$ cat config.mk
export PLATFORM = asap7
export DESIGN_NAME = fifo_clk_scheduler_flat
export DESIGN_NICKNAME = d
export VERILOG_FILES = /design/src/rtl/fifo_clk_scheduler_if.sv /design/src/rtl/fifo_clk_scheduler.sv /design/src/flat_wrapper.sv
export SDC_FILE = /design/constraint.sdc
export NUM_CORES = 1
export LEC_CHECK = 0
export BUFFER_PORTS_ARGS = -buffer_cell BUFx4_ASAP7_75t_R
export CAP_MARGIN = 20
export CORE_AREA = 1.5 1.5 9.4 9.6
export CORNER = TC
export DETAILED_ROUTE_END_ITERATION = 7
export DIE_AREA = 0 0 10.9 11.1
export GPL_TIMING_DRIVEN = 0
export PLACE_DENSITY = 0.61
export SYNTH_ARGS = -nofsm -noshare
export SYNTH_HDL_FRONTEND = slang
export SYNTH_SLANG_ARGS = --single-unit
$ cat constraint.sdc
# times in ps, capacitances in fF
create_clock -name clk -period 810 [get_ports clk]
set_clock_uncertainty 5 [all_clocks]
set_input_delay 162 -clock clk [delete_from_list [all_inputs] [get_ports clk]]
set_output_delay 162 -clock clk [all_outputs]
set_load 2 [all_outputs]
$ cat src/rtl/fifo_clk_scheduler_if.sv
// Bundle between the instruction FIFO, the scheduler and the execution unit.
//   fifo_counter  FIFO occupancy
//   data_empty    FIFO empty flag
//   data_full     FIFO full flag
//   data_out      FIFO read data, valid the cycle after rd_en
//   rd_en         FIFO pop request, single-cycle pulse
//   ex_valid      instruction offered to the execution unit
//   ex_instr      instruction held for the execution unit
//   ex_ready      execution unit accepts ex_instr
//   select        divider select: 00 gated, 01 div4, 10 div2, 11 div1
//   busy          scheduler is not idle
// master = scheduler side, slave = FIFO/execution-unit/divider side.
interface fifo_clk_scheduler_if #(
    parameter int DW = 12,
    parameter int CW = 8
);
    logic [CW-1:0] fifo_counter;
    logic          data_empty;
    logic          data_full;
    logic [DW-1:0] data_out;
    logic          rd_en;
    logic          ex_valid;
    logic [DW-1:0] ex_instr;
    logic          ex_ready;
    logic [1:0]    select;
    logic          busy;

    modport master (
        input  fifo_counter, data_empty, data_full, data_out, ex_ready,
        output rd_en, ex_valid, ex_instr, select, busy
    );

    modport slave (
        output fifo_counter, data_empty, data_full, data_out, ex_ready,
        input  rd_en, ex_valid, ex_instr, select, busy
    );
endinterface

$ cat src/rtl/fifo_clk_scheduler.sv
// Pops the instruction FIFO one entry at a time, hands each instruction to
// the execution unit over a valid/ready handshake, and picks the divider
// rate from FIFO occupancy with hysteresis and idle clock gating.
// Ports:
//   clk   system clock, rising edge
//   rst   asynchronous reset, active-low
//   bus   fifo_clk_scheduler_if.master (FIFO, execution unit, divider select)
module fifo_clk_scheduler #(
    parameter int DW      = 12,
    parameter int CW      = 8,
    parameter int HI_TH   = 6,
    parameter int LO_TH   = 2,
    parameter int HOLD    = 4,
    parameter int IDLE_TO = 16
) (
    input logic                  clk,
    input logic                  rst,
    fifo_clk_scheduler_if.master bus
);
    localparam int HW = $clog2(HOLD + 1);
    localparam int IW = $clog2(IDLE_TO + 1);
    localparam logic [HW-1:0] HOLD_MAX = HW'(HOLD - 1);
    localparam logic [IW-1:0] IDLE_MAX = IW'(IDLE_TO);
    localparam logic [CW-1:0] HI_LVL   = CW'(HI_TH);
    localparam logic [CW-1:0] LO_LVL   = CW'(LO_TH);

    typedef enum logic [1:0] {IDLE, POP, CAPT, ISSUE} state_t;

    state_t        state;
    state_t        state_nxt;
    logic          rd_en;
    logic          busy;
    logic          ex_valid;
    logic [DW-1:0] ex_instr;
    logic [1:0]    sel;
    logic [1:0]    sel_nxt;
    logic [1:0]    target;
    logic [HW-1:0] hold_cnt;
    logic [IW-1:0] idle_cnt;

    // State register
    always_ff @(posedge clk or negedge rst) begin
        if (!rst) state <= IDLE;
        else      state <= state_nxt;
    end

    // Next-state logic
    always_comb begin
        state_nxt = state;
        unique case (state)
            IDLE:  if (!bus.data_empty) state_nxt = POP;
            POP:   state_nxt = bus.data_empty ? IDLE : CAPT;
            CAPT:  state_nxt = ISSUE;
            ISSUE: if (ex_valid && bus.ex_ready)
                       state_nxt = bus.data_empty ? IDLE : POP;
            default: state_nxt = IDLE;
        endcase
    end

    // FSM outputs; the pop is suppressed if the FIFO empties while in POP
    always_comb begin
        rd_en = (state == POP) && !bus.data_empty;
        busy  = (state != IDLE);
    end

    // Instruction hand-over register
    always_ff @(posedge clk or negedge rst) begin
        if (!rst) begin
            ex_valid <= 1'b0;
            ex_instr <= '0;
        end else if (state == CAPT) begin
            ex_valid <= 1'b1;
            ex_instr <= bus.data_out;
        end else if (state == ISSUE && ex_valid && bus.ex_ready) begin
            ex_valid <= 1'b0;
        end
    end

    // Consecutive empty cycles spent in IDLE, saturating
    always_ff @(posedge clk or negedge rst) begin
        if (!rst)                               idle_cnt <= '0;
        else if (state != IDLE || !bus.data_empty) idle_cnt <= '0;
        else if (idle_cnt != IDLE_MAX)          idle_cnt <= idle_cnt + 1'b1;
    end

    // Rate target; gating is only possible from IDLE, so select never
    // reaches 00 while busy
    always_comb begin
        if (state == IDLE && bus.data_empty && idle_cnt == IDLE_MAX)
            target = 2'b00;
        else if (bus.fifo_counter >= HI_LVL || bus.data_full)
            target = 2'b11;
        else if (bus.fifo_counter > LO_LVL)
            target = 2'b10;
        else
            target = 2'b01;
    end

    // Full and wake-from-gated bypass the hold interval; otherwise step one
    // level toward the target once the hold counter has saturated
    always_comb begin
        sel_nxt = sel;
        if (bus.data_full)
            sel_nxt = 2'b11;
        else if (sel == 2'b00 && !bus.data_empty)
            sel_nxt = 2'b01;
        else if (hold_cnt == HOLD_MAX && sel != target)
            sel_nxt = (target > sel) ? sel + 2'd1 : sel - 2'd1;
    end

    always_ff @(posedge clk or negedge rst) begin
        if (!rst) begin
            sel      <= 2'b01;
            hold_cnt <= '0;
        end else begin
            sel <= sel_nxt;
            if (sel_nxt != sel)          hold_cnt <= '0;
            else if (hold_cnt != HOLD_MAX) hold_cnt <= hold_cnt + 1'b1;
        end
    end

    assign bus.rd_en    = rd_en;
    assign bus.busy     = busy;
    assign bus.ex_valid = ex_valid;
    assign bus.ex_instr = ex_instr;
    assign bus.select   = sel;
endmodule
$ cat src/flat_wrapper.sv
// flat-port wrapper written by rule: the top's interface ports become plain ports
module fifo_clk_scheduler_flat 
#(
    parameter int DW      = 12,
    parameter int CW      = 8,
    parameter int HI_TH   = 6,
    parameter int LO_TH   = 2,
    parameter int HOLD    = 4,
    parameter int IDLE_TO = 16
)
  (clk, rst, bus_fifo_counter, bus_data_empty, bus_data_full, bus_data_out, bus_ex_ready, bus_rd_en, bus_ex_valid, bus_ex_instr, bus_select, bus_busy);
  fifo_clk_scheduler_if #(.DW(DW), .CW(CW)) bus_i ();
  input logic clk;
  input logic rst;
  input wire logic [$bits(bus_i.fifo_counter)-1:0] bus_fifo_counter;
  input wire logic [$bits(bus_i.data_empty)-1:0] bus_data_empty;
  input wire logic [$bits(bus_i.data_full)-1:0] bus_data_full;
  input wire logic [$bits(bus_i.data_out)-1:0] bus_data_out;
  input wire logic [$bits(bus_i.ex_ready)-1:0] bus_ex_ready;
  output wire logic [$bits(bus_i.rd_en)-1:0] bus_rd_en;
  output wire logic [$bits(bus_i.ex_valid)-1:0] bus_ex_valid;
  output wire logic [$bits(bus_i.ex_instr)-1:0] bus_ex_instr;
  output wire logic [$bits(bus_i.select)-1:0] bus_select;
  output wire logic [$bits(bus_i.busy)-1:0] bus_busy;
  assign bus_i.fifo_counter = bus_fifo_counter;
  assign bus_i.data_empty = bus_data_empty;
  assign bus_i.data_full = bus_data_full;
  assign bus_i.data_out = bus_data_out;
  assign bus_i.ex_ready = bus_ex_ready;
  assign bus_rd_en = bus_i.rd_en;
  assign bus_ex_valid = bus_i.ex_valid;
  assign bus_ex_instr = bus_i.ex_instr;
  assign bus_select = bus_i.select;
  assign bus_busy = bus_i.busy;
  fifo_clk_scheduler #(.DW(DW), .CW(CW), .HI_TH(HI_TH), .LO_TH(LO_TH), .HOLD(HOLD), .IDLE_TO(IDLE_TO)) u_core (.clk(clk), .rst(rst), .bus(bus_i));
endmodule
$ cat asap7_excerpts/config.mk
# Some lines of asap7/config.mk
# A value set with ?= is a default, which the design's own settings replace.
export DONT_USE_CELLS          = *x1p*_ASAP7* *xp*_ASAP7*
export DONT_USE_CELLS          += SDF* ICG*
export MIN_ROUTING_LAYER       ?= M2
export MIN_CLK_ROUTING_LAYER   ?= M4
export MAX_ROUTING_LAYER       ?= M7
$ cat asap7_excerpts/tech.lef
# Some lines of asap7/lef/asap7_tech_1x_201209.lef
LAYER M2
  TYPE ROUTING ;
  DIRECTION HORIZONTAL ;
  WIDTH 0.018 ;
  PITCH 0.045 0.036 ;
END M2
LAYER M3
  TYPE ROUTING ;
  DIRECTION VERTICAL ;
  PITCH 0.036 ;
  WIDTH 0.018 ;
END M3
LAYER M4
  TYPE ROUTING ;
  DIRECTION HORIZONTAL ;
  PITCH 0.048 ;
  WIDTH 0.024 ;
END M4
LAYER M5
  TYPE ROUTING ;
  DIRECTION VERTICAL ;
  PITCH 0.048 ;
  WIDTH 0.024 ;
END M5
LAYER M6
  TYPE ROUTING ;
  DIRECTION HORIZONTAL ;
  PITCH 0.064 ;
  WIDTH 0.032 ;
END M6
LAYER M7
  TYPE ROUTING ;
  DIRECTION VERTICAL ;
  PITCH 0.064 ;
  WIDTH 0.032 ;
  TYPE ROUTING ;
  DIRECTION VERTICAL ;
END M7
# Some lines of asap7/lef/asap7sc7p5t_28_R_1x_220121a.lef
SITE asap7sc7p5t
  CLASS CORE ;
  SIZE 0.054 BY 0.270 ;
END asap7sc7p5t
$ cat asap7_excerpts/setRC.tcl
# Some lines of asap7/setRC.tcl
# kohm/um and fF/um, for estimates until the routed wires are extracted.
set_layer_rc -layer M2 -resistance 4.62311E-02 -capacitance 1.84542E-01
set_layer_rc -layer M3 -resistance 3.63251E-02 -capacitance 1.53955E-01
set_layer_rc -layer M4 -resistance 2.03083E-02 -capacitance 1.89434E-01
set_layer_rc -layer M5 -resistance 1.93005E-02 -capacitance 1.71593E-01
set_layer_rc -layer M6 -resistance 1.18619E-02 -capacitance 1.76146E-01
set_layer_rc -layer M7 -resistance 1.25311E-02 -capacitance 1.47030E-01
set_wire_rc -signal -resistance 3.23151E-02 -capacitance 1.73323E-01
set_wire_rc -clock -resistance 5.13971E-02 -capacitance 1.44549E-01
$ cat asap7_excerpts/cells.lib
/* Excerpt of the cell library that the flow read, with its values unchanged. It holds, for a
   selection of cell families, the type with the most instances after synthesis of the first run.
   Some cells of the worst setup path after layout of the first run are included. Some of that
   path's arcs have their delay table, with only the index points near the path's slews and loads.
   All files have the units and conditions of the first. Other cells, attributes and tables are
   omitted. */
/* asap7/lib/NLDM/asap7sc7p5t_AO_RVT_TT_nldm_211120.lib.gz */
library (asap7sc7p5t_AO_RVT_TT_nldm_211120) {
  delay_model : table_lookup;
  capacitive_load_unit (1,ff);
  leakage_power_unit : "1pW";
  time_unit : "1ps";
  voltage_unit : "1V";
  nom_temperature : 25;
  nom_voltage : 0.7;
  operating_conditions (PVT_0P7V_25C) {
    process : 1;
    temperature : 25;
    voltage : 0.7;
  }
  cell (AO21x1_ASAP7_75t_R) {
    area : 0.08748;
    leakage_power () {
      value : 121.333;
    }
    pin (Y) {
      direction : output;
      function : "(A1 * A2) + (B)";
    }
    pin (A1) {
      direction : input;
      capacitance : 0.556025;
    }
    pin (A2) {
      direction : input;
      capacitance : 0.57002;
    }
    pin (B) {
      direction : input;
      capacitance : 0.570737;
    }
  }
}
/* asap7/lib/NLDM/asap7sc7p5t_INVBUF_RVT_TT_nldm_220122.lib.gz */
library (asap7sc7p5t_INVBUF_RVT_TT_nldm_211120) {
  lu_table_template (delay_template_7x7_x1) {
    variable_1 : input_net_transition;
    variable_2 : total_output_net_capacitance;
  }
  cell (BUFx2_ASAP7_75t_R) {
    area : 0.0729;
    pin (Y) {
      direction : output;
      function : "A";
      timing () {
        related_pin : "A";
        timing_sense : positive_unate;
        timing_type : combinational;
        cell_fall (delay_template_7x7_x1) {
          index_1 ("10, 20, 40, 80");
          index_2 ("2.88, 5.76, 11.52");
          values ( \
            "23.2247, 28.4881, 38.1668", \
            "26.8191, 32.0155, 41.7962", \
            "33.4216, 38.7057, 48.4234", \
            "42.5447, 48.1008, 57.9234" \
          );
        }
      }
    }
    pin (A) {
      direction : input;
      capacitance : 0.534279;
    }
  }
  cell (INVx1_ASAP7_75t_R) {
    area : 0.04374;
    leakage_power () {
      value : 51.1588;
    }
    pin (Y) {
      direction : output;
      function : "!A";
      timing () {
        related_pin : "A";
        timing_sense : negative_unate;
        timing_type : combinational;
        cell_rise (delay_template_7x7_x1) {
          index_1 ("20, 40");
          index_2 ("0.72, 1.44, 2.88");
          values ( \
            "11.5932, 15.2686, 21.1646", \
            "15.6899, 20.6986, 28.2361" \
          );
        }
      }
    }
    pin (A) {
      direction : input;
      capacitance : 0.619928;
    }
  }
}
/* asap7/lib/NLDM/asap7sc7p5t_SEQ_RVT_TT_nldm_220123.lib */
library (asap7sc7p5t_SEQ_RVT_TT_nldm_220123) {
  lu_table_template (delay_template_7x7) {
    variable_1 : input_net_transition;
    variable_2 : total_output_net_capacitance;
  }
  cell (DFFASRHQNx1_ASAP7_75t_R) {
    area : 0.37908;
    leakage_power () {
      value : 288.555;
    }
    pin (QN) {
      direction : output;
      function : "IQN";
      timing () {
        related_pin : "CLK";
        timing_sense : non_unate;
        timing_type : rising_edge;
        cell_fall (delay_template_7x7) {
          index_1 ("40, 80");
          index_2 ("1.44, 2.88");
          values ( \
            "68.8819, 77.9739", \
            "77.1001, 86.1947" \
          );
        }
      }
    }
    pin (CLK) {
      direction : input;
      capacitance : 0.462899;
    }
    pin (D) {
      direction : input;
      capacitance : 0.561679;
    }
    pin (RESETN) {
      direction : input;
      capacitance : 0.73979;
    }
    pin (SETN) {
      direction : input;
      capacitance : 1.07945;
    }
    ff (IQN,IQNN) {
      clear : "!SETN";
      clocked_on : "CLK";
      next_state : "!D";
      preset : "!RESETN";
    }
  }
}
/* asap7/lib/NLDM/asap7sc7p5t_SIMPLE_RVT_TT_nldm_211120.lib.gz */
library (asap7sc7p5t_SIMPLE_RVT_TT_nldm_211120) {
  lu_table_template (delay_template_7x7_x1) {
    variable_1 : input_net_transition;
    variable_2 : total_output_net_capacitance;
  }
  cell (AND3x1_ASAP7_75t_R) {
    area : 0.08748;
    leakage_power () {
      value : 100.76;
    }
    pin (Y) {
      direction : output;
      function : "(A * B * C)";
      timing () {
        related_pin : "B";
        timing_sense : positive_unate;
        timing_type : combinational;
        cell_rise (delay_template_7x7_x1) {
          index_1 ("10, 20");
          index_2 ("0.72, 1.44");
          values ( \
            "24.1001, 27.8392", \
            "26.3619, 30.0796" \
          );
        }
      }
    }
    pin (A) {
      direction : input;
      capacitance : 0.589755;
    }
    pin (B) {
      direction : input;
      capacitance : 0.553015;
    }
    pin (C) {
      direction : input;
      capacitance : 0.55229;
    }
  }
}
# After elaboration in Yosys (flattened, before gate mapping)
# Index checks and enable logic that the tools add are counted.
# word_totals
ff_bits	25
input_bits	25
out_inout_bits	17
elab_cells	60
# classes
n_addsub	4
magnitude_cmp	3
n_eq_ne	11
muxes	18
reduce_logical	18
# ops
op	n
2-to-1 mux 2 bit	10
2-to-1 mux 5 bit	2
greater-or-equal comparator 8 x 3 -> 1 bit, second input constant	1
> comparator 8 x 2 -> 1 bit, second input constant	1
logical AND 1 bit	8
one-hot mux 2 bit (4 select lines)	1
nonzero test 2 bit	4
2-to-1 mux 3 bit	2
adder 5 x 1 -> 5 bit, second input constant	1
== test 5 bit, second input constant	1
inequality test 5 bit, second input constant	1
== test 2 bit, second input constant	2
zero test 2 bit	2
inequality test 2 bit	2
adder 3 x 1 -> 3 bit, second input constant	1
== test 3 x 2 -> 1 bit, second input constant	1
2-to-1 mux 1 bit	3
inequality test 3 x 2 -> 1 bit, second input constant	1
adder 2 x 1 -> 2 bit, second input constant	1
== test 2 x 1 -> 1 bit, second input constant	1
> comparator 2 bit	1
logical OR 1 bit	2
inequality test 2 x 1 -> 1 bit, second input constant	1
inequality test 2 bit, second input constant	1
3 further kinds	3

# Depth between registers and ports, before layout
# Gate-level depths: netlist of the first run.
# depth
depth_word	11
mapped_depth	7

# Worst setup path after synthesis of the first run
# Ideal clock, no wire load.
# synth_timing
path_kind	input to output
start	input bus_data_empty
end	output bus_rd_en
arrival_time_ps	205.0
required_ps	643.0
setup_slack_ps	438.0
path_stages	2
path_buffers	0
cell_sequence	INVx1 -> AND3x1
# synth_between
elab_chain_len	2
# synth_lines
element	line_no	text
start, declared	flat_wrapper.sv:16	input wire logic [$bits(bus_i.data_empty)-1:0] bus_data_empty;
zero test 1 bit	n/a	
logical AND 1 bit	fifo_clk_scheduler.sv:62	rd_en = (state == POP) && !bus.data_empty;
end, declared	flat_wrapper.sv:20	output wire logic [$bits(bus_i.rd_en)-1:0] bus_rd_en;
# Every way passes these cells.

# Final worst setup path of the first run
# layout_timing
start	register u_core.state[0]
end	output bus_rd_en
# layout_between
elab_chain_len	2
# layout_lines
element	line_no	text
start, declared	fifo_clk_scheduler.sv:29	state_t state;
start signal, assigned	fifo_clk_scheduler.sv:44	else state <= state_nxt;
== test 2 x 1 -> 1 bit	fifo_clk_scheduler.sv:62	
logical AND 1 bit	fifo_clk_scheduler.sv:62	
# Every way passes these cells.

# Use of the excerpt's cells after synthesis of the first run
# synth_cells_by_type
lib_cell	n	total_area_um2
DFFASRHQNx1	25	9.477
INVx1	24	1.050
AO21x1	20	1.750
AND3x1	18	1.575
BUFx2	4	0.292
types not in the excerpt (25)	57	6.751
total	148	20.893

# Worst setup path after layout of the first run, arc by arc
# Loads are pin plus wire capacitance. Wire resistance can move a delay away from a plain table lookup.
# layout_launch
path_kind	register to output
launch_clock_arrival_ps	50.2
# layout_arcs
lib_cell	arc	edge_in_out	wire_delay_in_ps	input_transition_ps	fanout	load_fF	cell_delay_ps	t_out_ps
DFFASRHQNx1	CLK -> QN	rise -> fall	0.0	42.7	2	1.48	69.7	119.8
BUFx2	A -> Y	fall -> fall	0.0	28.0	10	8.88	39.4	159.3
BUFx2	A -> Y	fall -> fall	0.9	36.7	10	7.39	39.7	200.0
INVx1	A -> Y	fall -> rise	0.7	31.5	1	0.58	13.1	213.8
AND3x1	B -> Y	rise -> rise	0.0	14.0	1	0.59	24.3	238.1
BUFx4	A -> Y	rise -> rise	0.0	11.7	1	2.45	25.3	263.5
# layout_path_end
arrival_time_ps	263.9
required_ps	643.0
setup_slack_ps	379.1

==> results of run 1 <==
worst register-to-register path: stages (launching register included):
cell,delay (ps)
DFFASRHQNx1,68
BUFx6f,26
AND3x4,28
AND5x2,39
OR3x1,34
NAND2x1,21
AOI221x1,36
AOI221x1,23
through the flow:
stage / setup slack (ps) / total power (W) / cell area, um2
5_1_grt: 366 / 0.000155 / 28.1
6_report: 379 / 0.000148 / 28.1
3_5_place_dp: 384 / 0.000135 / 27.8
3_3_place_gp: 384 / 0.000134 / 27.8
4_1_cts: 379 / 0.000150 / 28.1
2_1_floorplan: 438 / 0.000108 / 21.9
worst max-delay path by stage:
stage                                     start   endpoint  cells past startpoint
CTS                 u_core.state[0]$_DFFE_PN0P_  bus_rd_en                      5
floorplan                        bus_data_empty  bus_rd_en                      2
detailed placement               bus_data_empty  bus_rd_en                      4
global placement                 bus_data_empty  bus_rd_en                      4
global route        u_core.state[0]$_DFFE_PN0P_  bus_rd_en                      5
finish              u_core.state[0]$_DFFE_PN0P_  bus_rd_en                      5
registers in the layout, summed over array words and instances (netlist names):
register / cells
u_core.idle_cnt: 5
u_core.state: 2
u_core.bus.ex_instr: 12
u_core.bus.select: 2
u_core.bus.ex_valid: 1
u_core.hold_cnt: 3
kinds of logic after synthesis:
kind of cell           share of synthesized area [%]
flip-flops                                      45.4
XOR/XNOR                                        1.54
buffers and inverters                           8.23
AO/OA/AOI/OAI                                   19.1
AND/OR/NAND/NOR                                 25.6
other                                          0.209
cells in the mapped netlist, types with 2 or more instances:
cell type / instances / area share, %
AND2x2: 6 / 2.5
AND3x1: 18 / 7.5
AO211x2: 2 / 2.2
AO21x1: 20 / 8.4
AO32x1: 2 / 1.1
AOI211x1: 2 / 1.7
AOI221x1: 2 / 2.0
BUFx2: 4 / 1.4
DFFASRHQNx1: 25 / 45
INVx1: 24 / 5.0
NAND2x1: 9 / 3.8
NOR2x1: 7 / 2.9
OA21x2: 3 / 1.5
OAI21x1: 2 / 1.1
OR2x2: 2 / 0.84
OR3x1: 6 / 2.5
power by group:
group	switching (W)	total (W)	internal, W
clock	0.0000108	0.0000158	0.00000506
combinational	0.0000393	0.0000791	0.0000398
sequential	0.00000485	0.0000533	0.0000485
total	0.0000549	0.000148	0.0000933
layout make-up:
type	instances	area share, %
clock buffers	4	1.04
repair buffers	41	14.9
multi-input cells	91	34.3
flip-flops and latches	25	33.7
well taps	58	6.02
inverters	25	3.94
plain buffers	6	2.18
tie cells	25	3.89
routing by layer:
metal  wire length, um  up-vias
M1                   -      608
M6                   0        0
M3                 213       67
M7                   0        -
M2                 151      795
M4                  14       39
M5                  27        0
==> summary.txt, run 1 <==
Synthesis
  • Async set-or-reset flop fraction in the synthesized netlist: 100%
  • Synth Warn #: 1
  • Mapped Area: 20.9 um2
  • Most used DFF post-synth: DFFASRHQNx1
  • Cell variety after synth: 30
  • Register area share after synthesis: 45.4%
  • Syn avg cell area: 0.141 um2
  • Flops & latches, synth: 25
  • Synth Instances: 148

Clock network
  • PostCTS Resize Cnt: 0
  • Postcts setup bufs: 0
  • Clk sink count: 25
  • Htree depth: 1
  • Clock transition at path regs: 43 ps
  • Worst-skew pair later-pin latency: 50 ps
  • CTS max path bufs: 2
  • Clock Tree Root: BUFx2
  • CTS Buf Count: 3
  • Hold_buf cts: 0
  • CTS tree: done

Global routing
  • Number of global-route vias before repair: 1463
  • Routing usage on M2: 8.71%
  • Tot GR Track Use: 4.25%
  • GRT M4 Usage: 0.882%
  • GRT busiest layer: M3
  • Global-route wire length before repair: 677 um
  • Largest net degree at the start of global routing: 26
  • M3 Use GR: 8.99%
  • Grt ovf: 0

Layout
  • Most frequent cells in the layout: BUFx4 (41), DFFASRHQNx1 (25), TIEHIx1 (25), INVx1 (24), AO21x1 (20)
  • Post-Route Utilization: 45.5%
  • FF+latch area: 9.48 um2
  • Fillcell total: 345
  • Nets: 243
  • Antenna cell count: 0
  • Synth-to-Final Area Change: 34.5%
  • Post-Layout Cell Count: 275
  • Footprint of the multi-input gates: 9.65 um2
  • Commonest non-fill, non-tap cell in the layout: BUFx4
  • Share of cells above drive strength 1: 32.7%

Timing
  • Final cycle utilization of the critical path: 53.2%
  • Slew headroom: 79.6%
  • RSZ-0062 raised after global routing: no
  • Setup TNS Final: 0 ps
  • Fin. max-slew vios: 0
  • Final setup violation count: 0
  • Max Freq: 2.32 GHz
  • Fin Hold WS: 62.1 ps
  • Worst-Margin Slew: 65.4 ps
  • Minimum clock period: 431 ps
  • Final Hold Vio Count: 0

Drt
  • Routed Wire Length: 406 um
  • Router iterations before antenna repair: 2
  • Routed len/inst: 1.48 um
  • Drc violations: 0
  • Iter 0 DRT Violations: 31
  • Via/cell ratio: 5.49
  • Routed Antenna Nets: 0
  • Routed via count: 1509

Setup path
  • CP required: 643 ps
  • CP max stage cell: DFFASRHQNx1
  • Most used cell, CP: BUFx2
  • CP Capture Type: primary output
  • Worst Path Max Fanout: 10
  • Kind of critical path: flop to primary output
  • Critical Path Source Type: flop
  • Worst EP arrival: 264 ps
  • CP top delay family: buffers and inverters
  • R2R depth: 7
  • R2R setup slack: 516 ps
  • RR Startpoint: u_core.state[1]$_DFFE_PN0P_
  • Crit path buf inv count: 4
  • Worst path max stage delay: 70 ps
  • Reg2Reg Capture Point: u_core.hold_cnt[0]$_DFFE_PN0P_
  • Cells along the critical path: BUFx2 -> BUFx2 -> INVx1 -> AND3x1 -> BUFx4

Place
  • DP HPWL: 326 um
  • Placed insts: 271
  • Port bufs: 41
  • Routability Congestion: 0.499

Floorplanning
  • Die height: 11.1 um
  • Area of the die: 121 um2
  • I/O pins: 42
  • Rows: 29
  • Core Region: 61.7 um2
  • Starting Density: 33.8%
  • Die Width: 10.9 um

Pwr
  • PwrDens: 5270 nW/um2
  • LEAKAGE: 21.0 nW
  • Max VDD drop: 936 uV

Hold path
  • Hold Path Cell Cnt: 2
  • Worst Hold End: u_core.bus.ex_instr[2]$_DFFE_PN0P_
  • Hold Crit Class: flop to flop
  • Hold_sp: u_core.bus.ex_instr[2]$_DFFE_PN0P_

Job
  • Max capacitance violation total: 0

Status
  • Status: completed
Note: power is estimated with default switching activity, not from simulation.
==> run 2, diff against run 1 <==
--- a/config.mk
+++ b/config.mk
@@ -12,7 +12,7 @@
 export DETAILED_ROUTE_END_ITERATION = 7
 export DIE_AREA = 0 0 10.9 11.1
 export GPL_TIMING_DRIVEN = 0
-export PLACE_DENSITY = 0.61
+export PLACE_DENSITY = 0.63
 export SYNTH_ARGS = -nofsm -noshare
 export SYNTH_HDL_FRONTEND = slang
 export SYNTH_SLANG_ARGS = --single-unit
==> constraint.sdc (replaced) <==
# times in ps, capacitances in fF
create_clock -name clk -period 380 [get_ports clk]
set_clock_uncertainty 5 [all_clocks]
set_input_delay 76 -clock clk [delete_from_list [all_inputs] [get_ports clk]]
set_output_delay 76 -clock clk [all_outputs]
set_load 2 [all_outputs]
==> summary.txt, run 2 (synthesized netlist as in run 1, its figures left out) <==
Status
  • Status: completed

Timing
  • Minimum clock period: 343 ps
  • Final cycle utilization of the critical path: 90.4%
  • Fin. max-slew vios: 0 (unchanged)
  • RSZ-0062 raised after global routing: no
  • Final Hold Vio Count: 0 (unchanged)
  • Fin Hold WS: 22.0 ps (-40.1 ps)
  • Max Freq: 2.91 GHz
  • Final setup violation count: 0 (unchanged)
  • Worst-Margin Slew: 66.2 ps (+0.875 ps)
  • Setup TNS Final: 0 ps (unchanged)
  • Slew headroom: 79.3% (-0.27 points)

Setup path
  • Cells along the critical path: BUFx2 -> BUFx2 -> INVx1 -> AND3x1 -> BUFx4
  • Most used cell, CP: BUFx2
  • End of the critical path: bus_rd_en
  • R2R depth: 7 (unchanged)
  • Crit path launch: u_core.state[0]$_DFFE_PN0P_
  • Worst Path Max Fanout: 10 (unchanged)
  • Crit path buf inv count: 4 (unchanged)
  • CP Depth: 5 (unchanged)
  • Worst path max stage delay: 70 ps (about the same)
  • Kind of critical path: flop to primary output
  • R2R setup slack: 91 ps (-425 ps)
  • Worst EP arrival: 262 ps (about the same)
  • Critical Path Source Type: flop
  • CP required: 299 ps (-344 ps)
  • RR Startpoint: u_core.state[1]$_DFFE_PN0P_
  • CP max stage cell: DFFASRHQNx1
  • CP Capture Type: primary output
  • CP top delay family: buffers and inverters
  • Reg2Reg Capture Point: u_core.hold_cnt[0]$_DFFE_PN0P_

Floorplanning
  • Area of the die: 121 um2 (unchanged)
  • Starting Density: 33.8% (unchanged)
  • Rows: 29 (unchanged)
  • Core Region: 61.7 um2 (unchanged)
  • I/O pins: 42 (unchanged)
  • Die Width: 10.9 um (unchanged)
  • Die height: 11.1 um (unchanged)

Clock network
  • Hold_buf cts: 0 (unchanged)
  • Clk sink count: 25 (unchanged)
  • Clock Tree Root: BUFx2
  • Htree depth: 1 (unchanged)
  • PostCTS Resize Cnt: 0 (unchanged)
  • CTS max path bufs: 2 (unchanged)
  • CTS Buf Count: 3 (unchanged)
  • Postcts setup bufs: 0 (unchanged)
  • Clock transition at path regs: 42 ps (about the same)
  • CTS tree: done
  • Worst-skew pair later-pin latency: 49 ps (about the same)

Pwr
  • PwrDens: 11200 nW/um2 (+110%)
  • Reg power frac: 36.0% (about the same)
  • Max VDD drop: 1950 uV (+110%)
  • Clock power share: 10.7% (about the same)
  • Internal: 0.000199 W (+110%)
  • LEAKAGE: 21.0 nW (unchanged)
  • Total Power: 0.000316 W (+110%)
  • P_sw: 0.000117 W (+110%)
  • Comb pwr share: 53.3% (about the same)
  • Sw Ratio: 37.1% (about the same)

Layout
  • Largest registers: u_core.bus.ex_instr x12, u_core.idle_cnt x5, u_core.hold_cnt x3
  • Commonest non-fill, non-tap cell in the layout: BUFx4
  • Number of flip-flops in the largest register: 12 (unchanged)
  • Footprint of the multi-input gates: 9.65 um2 (unchanged)
  • Nets: 243 (unchanged)
  • Reg with most FFs: u_core.bus.ex_instr
  • Synth-to-Final Area Change: 34.5% (unchanged)
  • Fillcell total: 362 (+4.9%)
  • Share of cells above drive strength 1: 32.7% (unchanged)
  • FF+latch area: 9.48 um2 (unchanged)
  • Antenna cell count: 0 (unchanged)
  • Most frequent cells in the layout: BUFx4 (41), DFFASRHQNx1 (25), TIEHIx1 (25), INVx1 (24), AO21x1 (20)

Drt
  • Iter 0 DRT Violations: 22 (-29%)
  • Via/cell ratio: 5.55 (+1.1%)
  • Router iterations before antenna repair: 3 (+1)
  • Drc violations: 0 (unchanged)
  • Routed Antenna Nets: 0 (unchanged)
  • Routed via count: 1526 (+1.1%)
  • Routed Wire Length: 407 um (+0.25%)
  • Routed len/inst: 1.48 um (+0.25%)

Global routing
  • Number of global-route vias before repair: 1504 (+2.8%)
  • Largest net degree at the start of global routing: 26 (unchanged)
  • Grt ovf: 0 (unchanged)
  • Tot GR Track Use: 4.19% (-0.058 points)
  • Global-route wire length before repair: 667 um (-1.5%)

Job
  • Max capacitance violation total: 0 (unchanged)

Hold path
  • Hold Crit Class: input pin to asynchronous set/reset pin

Place
  • Routability Congestion: 0.495 (-0.80%)
  • DP HPWL: 331 um (+1.6%)
  • Port bufs: 41 (unchanged)
-- run 2: power by group through the flow --
| stage | Sequential, W | Clock [W] | Combinational [W] |
|---|---|---|---|
| 6_report | 0.000114 | 0.0000338 | 0.000169 |
| 3_5_place_dp | 0.000117 | 0 | 0.000171 |
| 2_1_floorplan | 0.000116 | 0 | 0.000113 |
| 4_1_cts | 0.000114 | 0.0000342 | 0.000171 |
| 5_1_grt | 0.000115 | 0.0000362 | 0.000178 |
| 3_3_place_gp | 0.000116 | 0 | 0.000170 |
-- run 2: routing by layer --
metal | up-vias | global-route usage, % | part of all wire (%) | routed length [um]
M4 | 38 | 0.718 | 4.4 | 18
M2 | 807 | 8.17 | 35 | 143
M1 | 608 | - | - | -
M6 | 0 | 0 | 0 | 0
M7 | - | 0 | 0 | 0
M5 | 0 | 2.65 | 9.3 | 38
M3 | 73 | 8.84 | 51 | 206
-- run 2: worst register-to-register path, stage delays in order (launching register included) --
cell and delay (ps):
DFFASRHQNx1 67, BUFx6f 25, AND3x4 28, AND5x2 38
OR3x1 34, NAND2x1 20, AOI221x1 34, AOI221x1 22
-- run 2: metrics by stage --
stage	area (um2)	utilization (%)	setup slack (ps)	cells
finish	28.1	45.5	36.5	275
global route	28.1	45.5	23.6	275
CTS	28.1	45.5	34.3	275
detailed placement	27.8	45.1	63.3	271
global placement	27.8	45.1	63.7	271
floorplan	21.9	-	102	172
-- run 2: how the worst min path moves through the flow --
stage,slack (ps),end
5_1_grt,21,u_core.bus.ex_instr[11]$_DFFE_PN0P_
6_report,22,u_core.bus.ex_instr[9]$_DFFE_PN0P_
2_1_floorplan,44,u_core.bus.select[0]$_DFF_PN1_
4_1_cts,24,u_core.bus.ex_instr[11]$_DFFE_PN0P_
3_3_place_gp,64,u_core.bus.ex_instr[6]$_DFFE_PN0P_
3_5_place_dp,65,u_core.bus.ex_instr[10]$_DFFE_PN0P_
-- run 2: area by class of cell --
class,count,area share (%)
Tap cell,58,6.02
Multi-Input combinational cell,91,34.3
Buffer,6,2.18
Timing Repair Buffer,41,14.9
Inverter,25,3.94
Clock buffer,4,1.04
Sequential cell,25,33.7
Tie cell,25,3.89
==> run 3, diff against run 2 <==
--- a/config.mk
+++ b/config.mk
@@ -5,13 +5,14 @@
 export SDC_FILE = /design/constraint.sdc
 export NUM_CORES = 1
 export LEC_CHECK = 0
+export ABC_AREA = 1
 export BUFFER_PORTS_ARGS = -buffer_cell BUFx4_ASAP7_75t_R
 export CAP_MARGIN = 20
-export CORE_AREA = 1.5 1.5 9.4 9.6
+export CORE_AREA = 1.5 1.5 9.6 9.8
 export CORNER = TC
+export CTS_BUF_LIST = BUFx8_ASAP7_75t_R
 export DETAILED_ROUTE_END_ITERATION = 7
-export DIE_AREA = 0 0 10.9 11.1
-export GPL_TIMING_DRIVEN = 0
+export DIE_AREA = 0 0 11.1 11.3
 export PLACE_DENSITY = 0.63
 export SYNTH_ARGS = -nofsm -noshare
 export SYNTH_HDL_FRONTEND = slang
==> summary.txt, run 3 <==
Clock network
  • Clock transition at path regs: 18 ps (-24 ps)
  • Clk sink count: 25 (unchanged)
  • Worst-skew pair later-pin latency: 46 ps (-3 ps)
  • CTS Buf Count: 3 (unchanged)
  • CTS tree: done
  • PostCTS Resize Cnt: 0 (unchanged)
  • CTS max path bufs: 2 (unchanged)
  • Htree depth: 1 (unchanged)
  • Clock Tree Root: BUFx8
  • Postcts setup bufs: 0 (unchanged)
  • Hold_buf cts: 0 (unchanged)

Global routing
  • Tot GR Track Use: 3.97% (-0.23 points)
  • Largest net degree at the start of global routing: 27 (+3.8%)
  • Number of global-route vias before repair: 1496 (-0.53%)
  • Global-route wire length before repair: 652 um (-2.2%)
  • Grt ovf: 0 (unchanged)

Drt
  • DRT M2 WL: 144 um (+0.70%)
  • Routed via count: 1493 (-2.2%)
  • Routed len/inst: 1.35 um (-8.6%)
  • Routed Wire Length: 387 um (-4.9%)
  • Router iterations before antenna repair: 4 (+1)
  • Drc violations: 0 (unchanged)
  • Routed Antenna Nets: 0 (unchanged)
  • Iter 0 DRT Violations: 36 (+64%)
  • M4 WL: 43 um (+140%)
  • Via/cell ratio: 5.22 (-5.9%)
  • Routed M3 length: 175 um (-15%)

Status
  • Status: completed

Pwr
  • LEAKAGE: 21.0 nW (about the same)
  • Max VDD drop: 2180 uV (+12%)
  • PwrDens: 12100 nW/um2 (+7.7%)

Layout
  • Nets: 252 (+3.7%)
  • Share of cells above drive strength 1: 29.2% (-3.5 points)
  • Largest registers: u_core.bus.ex_instr x12, u_core.idle_cnt x5, u_core.hold_cnt x3
  • Commonest non-fill, non-tap cell in the layout: BUFx4
  • Antenna cell count: 0 (unchanged)
  • Most frequent cells in the layout: BUFx4 (41), NOR2x1 (25), DFFASRHQNx1 (25), TIEHIx1 (25), INVx1 (22)
  • Reg with most FFs: u_core.bus.ex_instr
  • Number of flip-flops in the largest register: 12 (unchanged)
  • Synth-to-Final Area Change: 32.8%

Synthesis
  • Main combinational cell family by area after synthesis: simple AND/OR/NAND/NOR gates
  • Post-synthesis xor/xnor area fraction: 1.52% (-0.016 points)
  • Share of the synthesized area in the top cell type: 42.9% (-2.4 points)
  • Simple-gate share of the synthesized area: 32.4% (+6.8 points)
  • Synth cell count leaders: DFFASRHQNx1 (25), NOR2x1 (25), INVx1 (22), AO21x1 (21), NAND2x1 (16)
  • Synth Instances: 160 (+8.1%)
  • Synth Warn #: 1 (unchanged)
  • Synth area leaders: DFFASRHQNx1 (43%), NOR2x1 (9.9%), AO21x1 (8.3%)
  • Compound-Gate Fraction of Synth Area: 14.9% (-4.1 points)
  • Register area share after synthesis: 42.9% (-2.4 points)
  • Flops & latches, synth: 25 (unchanged)
  • Cell variety after synth: 28 (-6.7%)
  • Adder-cell area share of the yosys netlist: 0% (unchanged)
  • Syn avg cell area: 0.138 um2 (-2.3%)
  • Mapped Area: 22.1 um2 (+5.7%)
  • Post-synth top area cell: DFFASRHQNx1
  • Async set-or-reset flop fraction in the synthesized netlist: 100% (unchanged)
  • Most used DFF post-synth: DFFASRHQNx1

Timing
  • Final cycle utilization of the critical path: 82.6% (-7.8 points)
  • Setup TNS Final: 0 ps (unchanged)
  • Final setup violation count: 0 (unchanged)
  • Setup ws final: 66.1 ps (+29.5 ps)
  • Slew headroom: 73.8% (-5.5 points)
  • Final Hold Vio Count: 0 (unchanged)
  • Max Freq: 3.19 GHz (+9.4%)
  • Minimum clock period: 314 ps (-29.5 ps)
  • Fin. max-slew vios: 0 (unchanged)
  • Worst-Margin Slew: 83.9 ps (+17.7 ps)
  • RSZ-0062 raised after global routing: no

Setup path
  • Worst Path Max Fanout: 5 (-5)
  • Crit path buf inv count: 1 (-3)
  • CP required: 404 ps (+105 ps)
  • Worst EP arrival: 338 ps (+75 ps)
  • CP Capture Type: flop
  • Kind of critical path: flop to flop
  • Worst path max stage delay: 88 ps (+18 ps)
  • Cells along the critical path: NAND3x2 -> INVx4 -> NAND2x2 -> NAND2x1 -> XOR2x1 -> AOI21x1 -> NAND2x1 -> AOI21x1 -> OAI21x1 -> NOR2x1
  • Critical Path Source Type: flop
  • CP top delay family: simple AND/OR/NAND/NOR gates
  • CP max stage cell: DFFASRHQNx1

Floorplanning
  • Starting Density: 33.9% (about the same)
  • Die height: 11.3 um (+1.8%)
  • Area of the die: 125 um2 (+3.7%)
  • Rows: 30 (+3.4%)
  • Die Width: 11.1 um (+1.8%)
  • I/O pins: 42 (unchanged)
  • Core Region: 65.2 um2 (+5.6%)

Place
  • Post-place setup slack: 50.6 ps (-12.7 ps)
  • Port bufs: 41 (unchanged)
  • DP HPWL: 325 um (-1.9%)
  • Routability Congestion: 0.523 (+5.8%)

Job
  • Max capacitance violation total: 0 (unchanged)

Hold path
  • Hold Crit Class: input pin to asynchronous set/reset pin
==> run 3: cell count changes after synthesis, sizes merged, moves of 3 or more <==
cell / delta
NAND3: +3
AND3: -13
OA21: -3
OAI21: +5
NOR3: +3
NAND2: +12
NOR2: +20
AND2: -3
AOI21: +3
OR3: -4
==> run 3: cells by family (layout without fill, tap and decap cells) <==
logic type | after synthesis | in the layout
other | 1 | 25
DFF | 25 | 25
AOI/OAI and AO/OA | 33 | 33
buffers and inverters | 31 | 73
xor gates and xnor gates | 2 | 2
and+or+nand+nor | 68 | 68
==> run 3: cell type report <==
class / instances / area [um2]
Clock inverter: 1 / 0.0875
Tie cell: 25 / 1.09
Inverter: 27 / 1.34
Fill cell: 365 / 35.9
Multi-Input combinational cell: 103 / 10.8
Tap cell: 60 / 1.75
Clock buffer: 3 / 0.525
Sequential cell: 25 / 9.48
Timing Repair Buffer: 42 / 4.27
==> run 3: report_power, final <==
group          total [W]  leakage (nW)  switching [W]  internal (W)
clock          0.0000543         0.819      0.0000260     0.0000283
combinational   0.000166          16.0      0.0000808     0.0000847
sequential      0.000135          4.20      0.0000271      0.000108
total           0.000355          21.0       0.000134      0.000221
==> run 3: worst paths after layout <==
kind / start / to / slack [ps] / cells after the start
hold reg to reg: u_core.bus.ex_valid$_DFFE_PN0P_ / u_core.bus.ex_valid$_DFFE_PN0P_ / 69 / 2
setup / recovery: u_core.state[1]$_DFFE_PN0P_ / u_core.hold_cnt[1]$_DFFE_PN0P_ / 66 / 10
setup reg to reg: u_core.state[1]$_DFFE_PN0P_ / u_core.hold_cnt[1]$_DFFE_PN0P_ / 66 / 10
max in group asynchronous: rst / u_core.bus.select[0]$_DFF_PN1_ / 299 / 1
hold / removal: rst / u_core.bus.ex_instr[6]$_DFFE_PN0P_ / 31 / 1
min in group clk: bus_data_out[10] / u_core.bus.ex_instr[10]$_DFFE_PN0P_ / 51 / 2
==> run 3: metal layers <==
metal / global-route usage, % / vias up / part of all wire [%]
M1: - / 603 / -
M4: 2.28 / 23 / 11
M3: 7.62 / 78 / 45
M6: 0 / 0 / 0
M7: 0 / - / 0
M2: 7.81 / 789 / 37
M5: 1.79 / 0 / 6.2
==> run 3: worst reg2reg max path, stage by stage, from the launching register on <==
cell and delay (ps):
DFFASRHQNx1 88, NAND3x2 34, INVx4 15, NAND2x2 22
NAND2x1 19, XOR2x1 28, AOI21x1 18, NAND2x1 16
AOI21x1 16, OAI21x1 20, NOR2x1 14
==> run 3: stage by stage <==
stage / cells / power, W / util (%) / hold WS, ps / instance area (um2)
6_report: 286 / 0.000355 / 45.0 / 31.1 / 29.3
3_3_place_gp: 282 / 0.000304 / 44.0 / 68.9 / 28.7
3_5_place_dp: 282 / 0.000305 / 44.0 / 68.6 / 28.7
2_1_floorplan: 184 / 0.000251 / - / 44.3 / 23.1
4_1_cts: 286 / 0.000360 / 45.0 / 31.7 / 29.3
5_1_grt: 286 / 0.000370 / 45.0 / 31.0 / 29.3
